[src/rtl/tetris_pkg.sv]
// Shared playfield geometry, checker FSM states and the collision cause encoding
// used by the collision checker and the game controller.
package tetris_pkg;

  localparam int FIELD_W = 10;
  localparam int FIELD_H = 20;
  localparam int COORD_W = 5;

  typedef enum logic [1:0] {
    ST_IDLE  = 2'd0,
    ST_PROBE = 2'd1,
    ST_DONE  = 2'd2
  } state_t;

  typedef enum logic [1:0] {
    CAUSE_NONE = 2'b00,
    CAUSE_OOB  = 2'b01,
    CAUSE_OCC  = 2'b10,
    CAUSE_BOTH = 2'b11
  } cause_t;

  function automatic cause_t cause_encode(input logic oob, input logic occ);
    return cause_t'({occ, oob});
  endfunction

endpackage

[src/rtl/tetron_cell_resolver.sv]
// Combinational anchor+offset adder and field bounds compare for one block.
// COLL_ALLOW_ABOVE_TOP_EN: rows above the top with a legal column are free.
module tetron_cell_resolver
  import tetris_pkg::*;
(
  input  logic [COORD_W-1:0] anchor_row,
  input  logic [COORD_W-1:0] anchor_col,
  input  logic [COORD_W-1:0] voffset,
  input  logic [COORD_W-1:0] hoffset,
  output logic [COORD_W-1:0] row,
  output logic [COORD_W-1:0] col,
  output logic               oob,
  output logic               above_top
);

  logic [COORD_W:0] row_sum;
  logic [COORD_W:0] col_sum;
  logic             row_neg;
  logic             row_high;
  logic             col_bad;

  // Sums are two's complement in COORD_W+1 bits; the top bit is the sign.
  assign row_sum  = {1'b0, anchor_row} + {voffset[COORD_W-1], voffset};
  assign col_sum  = {1'b0, anchor_col} + {hoffset[COORD_W-1], hoffset};

  assign row_neg  = row_sum[COORD_W];
  assign row_high = !row_sum[COORD_W] && (row_sum[COORD_W-1:0] >= COORD_W'(FIELD_H));
  assign col_bad  = col_sum[COORD_W] || (col_sum[COORD_W-1:0] >= COORD_W'(FIELD_W));

  assign row = row_sum[COORD_W-1:0];
  assign col = col_sum[COORD_W-1:0];

`ifdef COLL_ALLOW_ABOVE_TOP_EN
  assign above_top = row_neg && !col_bad;
  assign oob       = row_high || col_bad;
`else
  assign above_top = 1'b0;
  assign oob       = row_neg || row_high || col_bad;
`endif

endmodule

[config.mk]
export PLATFORM = ihp-sg13g2
export DESIGN_NAME = tetron_cell_resolver
export DESIGN_NICKNAME = d
export VERILOG_FILES = /design/src/rtl/tetris_pkg.sv /design/src/rtl/tetron_cell_resolver.sv
export SDC_FILE = /design/constraint.sdc
export NUM_CORES = 1
export LEC_CHECK = 0
export BUFFER_PORTS_ARGS = -buffer_cell sg13g2_buf_2
export CORE_AREA = 20 20 83 86
export DETAILED_ROUTE_END_ITERATION = 12
export DIE_AREA = 0 0 103 106
export GPL_TIMING_DRIVEN = 0
export PLACE_DENSITY = 0.57
export SLEW_MARGIN = 20
export SYNTH_ARGS = -nofsm -noshare
export SYNTH_HDL_FRONTEND = slang
export SYNTH_SLANG_ARGS = --single-unit
[constraint.sdc]
create_clock -name vclk -period 2.6
set_input_delay 0.39 -clock vclk [all_inputs]
set_output_delay 0.39 -clock vclk [all_outputs]
set_load 0.005 [all_outputs]
==> results of run 1 <==
## cell usage after synthesis, types with 3 or more instances
library cell,count,share of area (%)
o21ai_1,6,5.3
nor2_1,6,4.2
xnor2_1,12,17
nor2b_1,3,2.6
inv_1,3,1.6
nor3_1,5,4.4
nand3_1,5,4.4
a21o_1,5,6.1
nand2_1,8,5.6
a21oi_1,5,4.4
xor2_1,7,9.8
nand2b_1,4,3.5
## cell type report
cell class	instances	share of cell area, %
buffer	5	3.571
inverter	3	1.236
multi-input combinational	88	73.08
tie	1	0.5495
timing repair buffer	32	21.57
## worst max path at each step
stage	endpoint	slack (ns)	cells past startpoint
CTS	oob	0.72	9
global placement	oob	0.77	9
floorplan	oob	1.02	6
finish	oob	0.73	9
detailed placement	oob	0.72	9
global route	oob	0.63	9
## routing by layer
layer   up-vias  global-route usage, %  routed length, um
Metal3        4                  5.069               1173
Metal1      403                      -                  -
Metal5        -                      0                  0
Metal2      304                  8.368               1513
Metal4        0                      0                  8
## logic make-up (layout without fill, tap and decap cells)
group / Yosys count / in the layout
compound gates: 21 / 21
mux: 1 / 1
xor+xnor: 19 / 19
simple gates: 47 / 47
other cells: 1 / 1
buf+inv: 8 / 40
## per-stage QoR
stage | utilization (%) | hold slack (ns)
2_1_floorplan | - | 0.8285
3_3_place_gp | 34.42 | 0.9810
3_5_place_dp | 35.00 | 0.9871
4_1_cts | 35.00 | 0.9878
5_1_grt | 35.00 | 1.007
6_report | 35.00 | 0.9825
## power groups by stage
stage / clock (mW) / combinational, mW / sequential (mW)
5_1_grt: 0 / 0.112 / 0
4_1_cts: 0 / 0.102 / 0
3_5_place_dp: 0 / 0.102 / 0
3_3_place_gp: 0 / 0.0988 / 0
2_1_floorplan: 0 / 0.0567 / 0
==> summary.txt, run 1 <==
Setup path
  – Crit. Startpoint: voffset[3]
  – Critical path's top delay family: simple AND/OR/NAND/NOR gates
  – Crit path cell chain: buf_4, buf_1, and2_1, and2_1, a21o_1, a221oi_1, nand4_1, or4_1, buf_2
  – Worst Path Required: 2.21 ns
  – Crit Path Class: in2out
  – CP Capture Type: primary output
  – Critical path buffers and inverters: 3
  – CP startpoint kind: input port
  – Most frequent CP cell: and2_1
  – Crit Path Max Fanout: 8
  – Crit path arrival time: 1.48 ns
  – CP peak stage delay: 0.22 ns
  – Slowest-stage cell, CP: or4_1

Placed design
  – IO buf count: 29
  – Routability cong.: 0.5425
  – Pre-CTS WS: 0.7223 ns
  – Cells after DPL: 129
  – DP HPWL: 2311 um
  – DP Area: 1321 um^2

Die
  – Row cnt: 16
  – Die width: 103 um
  – Chip Height: 106 um
  – N_taps: 0
  – Initial Util: 27.45%
  – Die area: 10,920 um^2
  – Num ports: 32
  – Core area: 3774 um^2

Synth
  – Sequential element share of the synthesized area: 0%
  – Yosys cell types: 31
  – Mux contribution to synthesized area: 1.751%
  – Complex-gate fraction of the synthesized area: 22.06%
  – Ys Warns: 0
  – Synth Net Count: 117
  – Avg Cell Area, Syn: 10.68 um^2
  – Simple-gate share of the synthesized area: 42.74%
  – Cell Area, Synth: 1036 um^2
  – XOR/XNOR Fraction of Synth Area: 26.62%
  – Combinational family with the most area after synthesis: simple AND/OR/NAND/NOR gates
  – Cells after Synth: 97

Timing
  – Tmin final: 1.873 ns
  – F_max: 533.9 MHz
  – Slew @ Worst Pin: 0.2457 ns
  – Final Max Slew Viols: 0
  – Setup violators final: 0
  – Hold Vio Cnt, Final: 0
  – Slew HR: 90.20%
  – Setup TNS: 0 ns
  – Final Cycle Share: 72.04%
  – RSZ-0062 raised after global routing: no
  – Max-fanout violation count: 0
  – Worst setup margin: 0.7269 ns

Cells and area
  – Fraction of layout instances using a drive strength above 1: 27.91%
  – Most common cell after layout, fill and taps aside: buf_2
  – Layout clock buffers: 0
  – Syn-to-layout area delta: 27.50%
  – Layout Nets: 151
  – Fin cells: 129
  – Storage cell area: 0 um^2
  – Final instance area: 1321 um^2
  – Area of the multi-input gates: 965.3 um^2
  – ANT cells: 0
  – Number of sequential cells: 0
  – Most frequent cells in the layout: buf_2 (31), xnor2_1 (12), nand2_1 (8), xor2_1 (7)
  – Fill cells: 270

Power
  – Leak Pwr: 156.7 nW
  – P_seq: 0 uW
  – Sw Ratio: 48.16%
  – Pwr Total: 100.7 uW
  – Gate power share: 99.9%
  – Top Consumer: combinational logic
  – NetSw: 48.51 uW
  – Peak VDD IR: 0.4330 mV
  – Pint: 52.06 uW
  – Sequential power share: 0%
  – Combinational power: 101 uW
  – PD cells: 76.26 nW/um^2

Drt
  – Initial DRC count: 49
  – Via/cell ratio: 5.512
  – Antenna-violating nets left: 0
  – Vias: 711
  – Final Routed Wirelength: 2696 um
  – Residual DRC count: 0
  – Routed length per instance: 20.90 um
  – DR pass1 iterations: 4

Min path
  – Worst min path class: in2out
  – Hold Crit Start: voffset[0]
  – Worst Hold Endpoint: row[0]
  – WHS Path Cells: 3

GRT
  – GRT overflow: 0
  – Vias in the first global route: 734
  – First-pass GRT wire length: 4118 um
  – Initial antenna violation count: 0
  – Pin count of the biggest net entering global routing: 9
  – GRT Overall Usage: 3.237%

Clocking
  – Setup Buffers After CTS: 0
  – Post-CTS Hold Buffers: 0
  – CTS resizes: 0

Flow run
  – Max-cap violations: 0

Outcome
  – Status: complete, no violations
Note: power is estimated with default switching activity, not from simulation.
==> run 2: changes to the inputs <==
- ABC_AREA: default -> 1
- PLACE_DENSITY: 0.57 -> 0.48
- clock period: 2.6 -> 1.54 ns (I/O delays scaled with it)
==> run 2 against run 1 <==
Non-clock buffer count down 5. Final area fell by 29%. First-iteration DRC count down 69%. Largest power group unchanged.
==> summary.txt, run 2 <==
Outcome
  – Status: complete, no violations

Synth
  – Most numerous cell in the Yosys netlist: nand2_1
  – Yosys cell types: 13 (-58%)
  – Mux contribution to synthesized area: 0% (-1.8 points)
  – Synth top area share: 20.99% (+4.2 points)
  – Simple-gate share of the synthesized area: 66.57% (+24 points)
  – Dominant cell type by area after synthesis: nand2_1
  – Synth Net Count: 91 (-22%)
  – Synth top area cells: nand2_1 (21%), xor2_1 (18%), nand2_2 (15%)
  – Post-synth top cells: nand2_1 (19), nand2_2 (9), xor2_1 (8)
  – Combinational family with the most area after synthesis: simple AND/OR/NAND/NOR gates
  – Complex-gate fraction of the synthesized area: 2.762% (-19 points)
  – Avg Cell Area, Syn: 9.251 um^2 (-13%)
  – XOR/XNOR Fraction of Synth Area: 24.31% (-2.3 points)
  – Cell Area, Synth: 656.8 um^2 (-37%)
  – Sequential element share of the synthesized area: 0% (unchanged)
  – Ys Warns: 0 (unchanged)
  – Cells after Synth: 71 (-27%)

Die
  – N_taps: 0 (unchanged)
  – Num ports: 32 (unchanged)
  – Core area: 3774 um^2 (unchanged)
  – Chip Height: 106 um (unchanged)
  – Die area: 10,920 um^2 (unchanged)
  – Initial Util: 17.40% (-10 points)
  – Die width: 103 um (unchanged)
  – Row cnt: 16 (unchanged)

Cells and area
  – Syn-to-layout area delta: 42.82%
  – Fraction of layout instances using a drive strength above 1: 40.20% (+12 points)
  – Layout Nets: 124 (-18%)
  – Post-layout util: 24.86% (-10 points)
  – Number of sequential cells: 0 (unchanged)
  – ANT cells: 0 (unchanged)
  – Storage cell area: 0 um^2 (unchanged)
  – Layout clock buffers: 0 (unchanged)
  – Final instance area: 938.0 um^2 (-29%)
  – Most frequent cells in the layout: buf_2 (31), nand2_1 (19), nand2_2 (9), xor2_1 (8)
  – Most common cell after layout, fill and taps aside: buf_2

Drt
  – Initial DRC count: 15 (-69%)
  – Routed length per instance: 18.18 um (-13%)
  – Final Routed Wirelength: 1854 um (-31%)
  – Vias: 467 (-34%)
  – DR pass1 iterations: 4 (unchanged)
  – Via/cell ratio: 4.578 (-17%)
  – Residual DRC count: 0 (unchanged)
  – Antenna-violating nets left: 0 (unchanged)

GRT
  – GRT Overall Usage: 2.341% (-0.90 points)
  – First-pass GRT wire length: 2923 um (-29%)
  – Initial antenna violation count: 0 (unchanged)
  – GRT Metal3 Usage: 5.003% (-0.066 points)
  – GRT Max-Usage Layer: Metal3
  – GR Metal2 Demand/Resource: 4.184% (-4.2 points)
  – GRT overflow: 0 (unchanged)
  – Routing usage on Metal4: 0% (unchanged)
  – Pin count of the biggest net entering global routing: 4 (-5)
  – Vias in the first global route: 516 (-30%)

Power
  – Top Consumer: combinational logic
  – Pint: 70.54 uW (+35%)
  – Combinational power: 139 uW (+38%)
  – Peak VDD IR: 1.099 mV (+150%)
  – NetSw: 68.27 uW (+41%)
  – Gate power share: 99.9% (about the same)
  – Sw Ratio: 49.12% (+0.96 points)
  – Leak Pwr: 180.8 nW (+15%)
  – PD cells: 148.2 nW/um^2 (+94%)
  – Sequential power share: 0% (unchanged)
  – P_seq: 0 uW

Setup path
  – CP Capture Type: primary output
  – Crit path cell chain: buf_2, nand2_2, o21ai_1, nand2b_1, nand3_1, nand2_1, nand3_1, nor2b_1, nand2_1, buf_2
  – Crit path arrival time: 1.09 ns (-0.39 ns)
  – CP startpoint kind: input port
  – Slowest-stage cell, CP: o21ai_1
  – CP peak stage delay: 0.17 ns (-0.05 ns)
  – Crit Path Max Fanout: 3 (-5)
  – Worst Path Required: 1.31 ns (-0.90 ns)
  – Crit Path Class: in2out

Placed design
  – Pre-CTS WS: 0.2114 ns (-0.5109 ns)
  – IO buf count: 31 (+6.9%)
  – DP Area: 938.0 um^2 (-29%)
  – Routability cong.: 0.5642 (+4.0%)
  – DP HPWL: 1741 um (-25%)

Timing
  – Hold Vio Cnt, Final: 0 (unchanged)
  – Final Max Slew Viols: 0 (unchanged)
  – Max-fanout violation count: 0 (unchanged)
  – Slew @ Worst Pin: 0.1713 ns (-0.07432 ns)
  – F_max: 756.5 MHz
  – Worst hold margin: 0.6576 ns (-0.3249 ns)
  – Final Cycle Share: 85.84%
  – Worst setup margin: 0.2181 ns (-0.5088 ns)
  – RSZ-0062 raised after global routing: no
  – Slew HR: 93.17% (+3.0 points)
  – Setup violators final: 0 (unchanged)
  – Setup TNS: 0 ns (unchanged)
  – Tmin final: 1.322 ns

Min path
  – Worst min path class: in2out

Clocking
  – Setup Buffers After CTS: 0 (unchanged)
  – CTS resizes: 0 (unchanged)
  – Post-CTS Hold Buffers: 0 (unchanged)

Flow run
  – Max-cap violations: 0 (unchanged)
## run 2: metrics by stage
step,std cells,power (mW)
floorplan,71,0.07778
global placement,102,0.1383
detailed placement,102,0.1401
CTS,102,0.1408
global route,102,0.1564
finish,102,0.1390
## run 2: worst paths after layout
path                    from      to  slack, ns  depth (start not counted)
hold / removal    hoffset[0]  col[0]       0.66                          3
setup / recovery  hoffset[0]     oob       0.22                         10
## run 2: power by group through the flow
stage                     clock network [mW]  registers, mW  logic [mW]
after floorplan                            0              0      0.0778
after global placement                     0              0       0.138
after detailed placement                   0              0       0.140
after CTS                                  0              0       0.141
after global routing                       0              0       0.156
## run 2: routing by layer
layer	up-vias	wire length [um]
Metal1	276	-
Metal2	191	692
Metal3	0	1161
Metal4	0	0
Metal5	-	0
## run 2: cells by family (layout without fill, tap and decap cells)
| kind of cell | after synthesis | in the layout |
|---|---|---|
| and+or+nand+nor | 51 | 51 |
| AOI/OAI and AO/OA | 2 | 2 |
| other | 1 | 1 |
| buffers and inverters | 6 | 37 |
| xor gates and xnor gates | 11 | 11 |
## run 2: final cells by class
class	instances	area (um^2)
fillers	278	2836
multi-input cells	64	615.1
repair buffers	31	281.2
inverters	5	27.22
plain buffers	1	7.258
tie cells	1	7.258
## run 2: critical path: cells and delay by family
kind                   cells  cell delay (ns)
AOI/OAI and AO/OA          1             0.17
buffers and inverters      2             0.14
and+or+nand+nor            7             0.54
==> run 3: changes to the inputs <==
- ABC_AREA: 1 -> default
- PLACE_DENSITY: 0.48 -> 0.59
==> run 3 against run 2 <==
Die area did not move. Clock-buffer cell count did not move. Non-clock buffer count is 9 higher. Cell count grew 30%. Combinational power rose by 26%. Sequential share of layout area did not move. Critical endpoint unchanged. Largest power group unchanged.
==> summary.txt, run 3 (synthesized netlist as in run 1, its figures left out) <==
Outcome
  – Status: complete, no violations

Cells and area
  – Fin cells: 133 (+30%)
  – Fill cells: 273 (-1.8%)
  – Layout clock buffers: 0 (unchanged)
  – Storage cell area: 0 um^2 (unchanged)
  – ANT cells: 0 (unchanged)
  – Post-layout util: 36.25% (+11 points)
  – Layout Nets: 155 (+25%)
  – Number of sequential cells: 0 (unchanged)
  – Syn-to-layout area delta: 32.05%
  – Most frequent cells in the layout: buf_2 (32), xnor2_1 (12), nand2_1 (8), buf_1 (7), xor2_1 (7)
  – Most common cell after layout, fill and taps aside: buf_2
  – Fraction of layout instances using a drive strength above 1: 30.08% (-10 points)

Power
  – Leak Pwr: 154.0 nW (-15%)
  – Sw Ratio: 47.40% (-1.7 points)
  – PD cells: 128.0 nW/um^2 (-14%)
  – P_seq: 0 uW
  – Sequential power share: 0% (unchanged)
  – Pwr Total: 175.0 uW (+26%)
  – Pint: 91.92 uW (+30%)
  – Peak VDD IR: 0.5453 mV (-50%)
  – Combinational power: 175 uW (+26%)
  – NetSw: 82.97 uW (+22%)
  – Top Consumer: combinational logic
  – Gate power share: 99.9% (about the same)

Die
  – Initial Util: 27.45% (+10 points)
  – Die area: 10,920 um^2 (unchanged)
  – Die width: 103 um (unchanged)
  – Row cnt: 16 (unchanged)
  – Chip Height: 106 um (unchanged)
  – N_taps: 0 (unchanged)
  – Num ports: 32 (unchanged)
  – Core area: 3774 um^2 (unchanged)

GRT
  – GRT Overall Usage: 3.034% (+0.69 points)
  – First-pass GRT wire length: 3888 um (+33%)
  – Pin count of the biggest net entering global routing: 9 (+5)
  – GRT overflow: 0 (unchanged)
  – Vias in the first global route: 713 (+38%)
  – Initial antenna violation count: 0 (unchanged)

Timing
  – Slew HR: 92.35% (-0.82 points)
  – F_max: 678.0 MHz (-10%)
  – Final Max Slew Viols: 0 (unchanged)
  – Hold Vio Cnt, Final: 0 (unchanged)
  – Slew @ Worst Pin: 0.1919 ns (+0.02056 ns)
  – Final Cycle Share: 95.77% (+9.9 points)
  – Setup violators final: 0 (unchanged)
  – RSZ-0062 raised after global routing: no
  – Tmin final: 1.475 ns (+0.1529 ns)
  – Worst setup margin: 0.06518 ns (-0.1529 ns)
  – Max-fanout violation count: 0 (unchanged)

Min path
  – WHS Path Cells: 3 (unchanged)
  – Hold Crit Start: voffset[0]
  – Worst Hold Endpoint: row[0]
  – Worst min path class: in2out

Setup path
  – Crit path arrival time: 1.24 ns (+0.15 ns)
  – Crit Path Class: in2out
  – Worst Path Required: 1.31 ns (about the same)
  – CP peak stage delay: 0.21 ns (+0.04 ns)
  – Slowest-stage cell, CP: or4_1
  – CP Capture Type: primary output
  – Crit Path Max Fanout: 7 (+4)
  – Crit. Startpoint: hoffset[0]
  – Crit path cell chain: buf_2, and3_2, o21ai_1, buf_2, o21ai_1, xnor2_1, a21o_1, or4_1, buf_2
  – CP startpoint kind: input port
  – Most frequent CP cell: buf_2

Clocking
  – Post-CTS Hold Buffers: 0 (unchanged)

Drt
  – Antenna-violating nets left: 0 (unchanged)
  – Initial DRC count: 33 (+18)
  – Routed length per instance: 19.70 um (+8.4%)
  – Residual DRC count: 0 (unchanged)
  – Via/cell ratio: 5.376 (+17%)
  – DR pass1 iterations: 4 (unchanged)
  – Vias: 715 (+53%)
  – Final Routed Wirelength: 2620 um (+41%)

Placed design
  – Cells after DPL: 129 (+26%)
  – IO buf count: 29 (-6.5%)
  – Pre-CTS WS: -0.02300 ns (-0.2344 ns)
  – DP HPWL: 2261 um (+30%)
  – Routability cong.: 0.5439 (-3.6%)

Flow run
  – Max-cap violations: 0 (unchanged)
-- run 3: cell types whose count changed in the layout (fill, tap and decap cells not counted), moves of 3 or more --
cell / delta
a21oi_1: +5
nand2_1: -11
nor3_1: +4
xnor2_1: +9
o21ai_1: +4
a21o_1: +5
nand2b_1: -3
buf_1: +6
nand2_2: -9
-- run 3: timing repair --
action / in CTS / in global routing
setup buffers: 0 / 4
pin swaps: 0 / 5
setup endpoints to repair: 1 / 1
resized for setup: 1 / 4
-- run 3: cell type report --
type | count | area [um^2] | area share (%)
multi-input cells | 88 | 974.3 | 71.22
repair buffers | 36 | 323.0 | 23.61
plain buffers | 5 | 47.17 | 3.448
inverters | 3 | 16.33 | 1.194
tie cells | 1 | 7.258 | 0.5305
-- run 3: worst max-delay path by stage --
stage	end	slack, ns
floorplan	oob	0.28
global placement	oob	0.02
detailed placement	oob	-0.02
CTS	oob	0.01
global route	oob	0.004
finish	oob	0.07
-- run 3: layer usage --
layer	vias up	wire length (um)	global-route usage [%]
Metal1	411	-	-
Metal5	-	0	0
Metal4	0	41	0
Metal3	10	1166	4.740
Metal2	294	1411	7.862
-- run 3: worst max-delay path, delay by kind of cell --
family | cells | cell delay (ns)
simple gates | 2 | 0.37
buf+inv | 3 | 0.27
compound gates | 3 | 0.30
xor+xnor | 1 | 0.08
-- run 3: stage by stage --
step	hold slack (ns)	TNS (ns)	cell area (um^2)
global route	0.6850	0	1368
floorplan	0.5105	0	1036
finish	0.6659	0	1368
CTS	0.6670	0	1323
detailed placement	0.6672	-0.02300	1321
global placement	0.6615	0	1299
-- run 3: power groups by stage --
stage / registers (mW) / clock network, mW / logic, mW
after floorplan: 0 / 0 / 0.0956
after global placement: 0 / 0 / 0.167
after detailed placement: 0 / 0 / 0.171
after CTS: 0 / 0 / 0.172
after global routing: 0 / 0 / 0.193
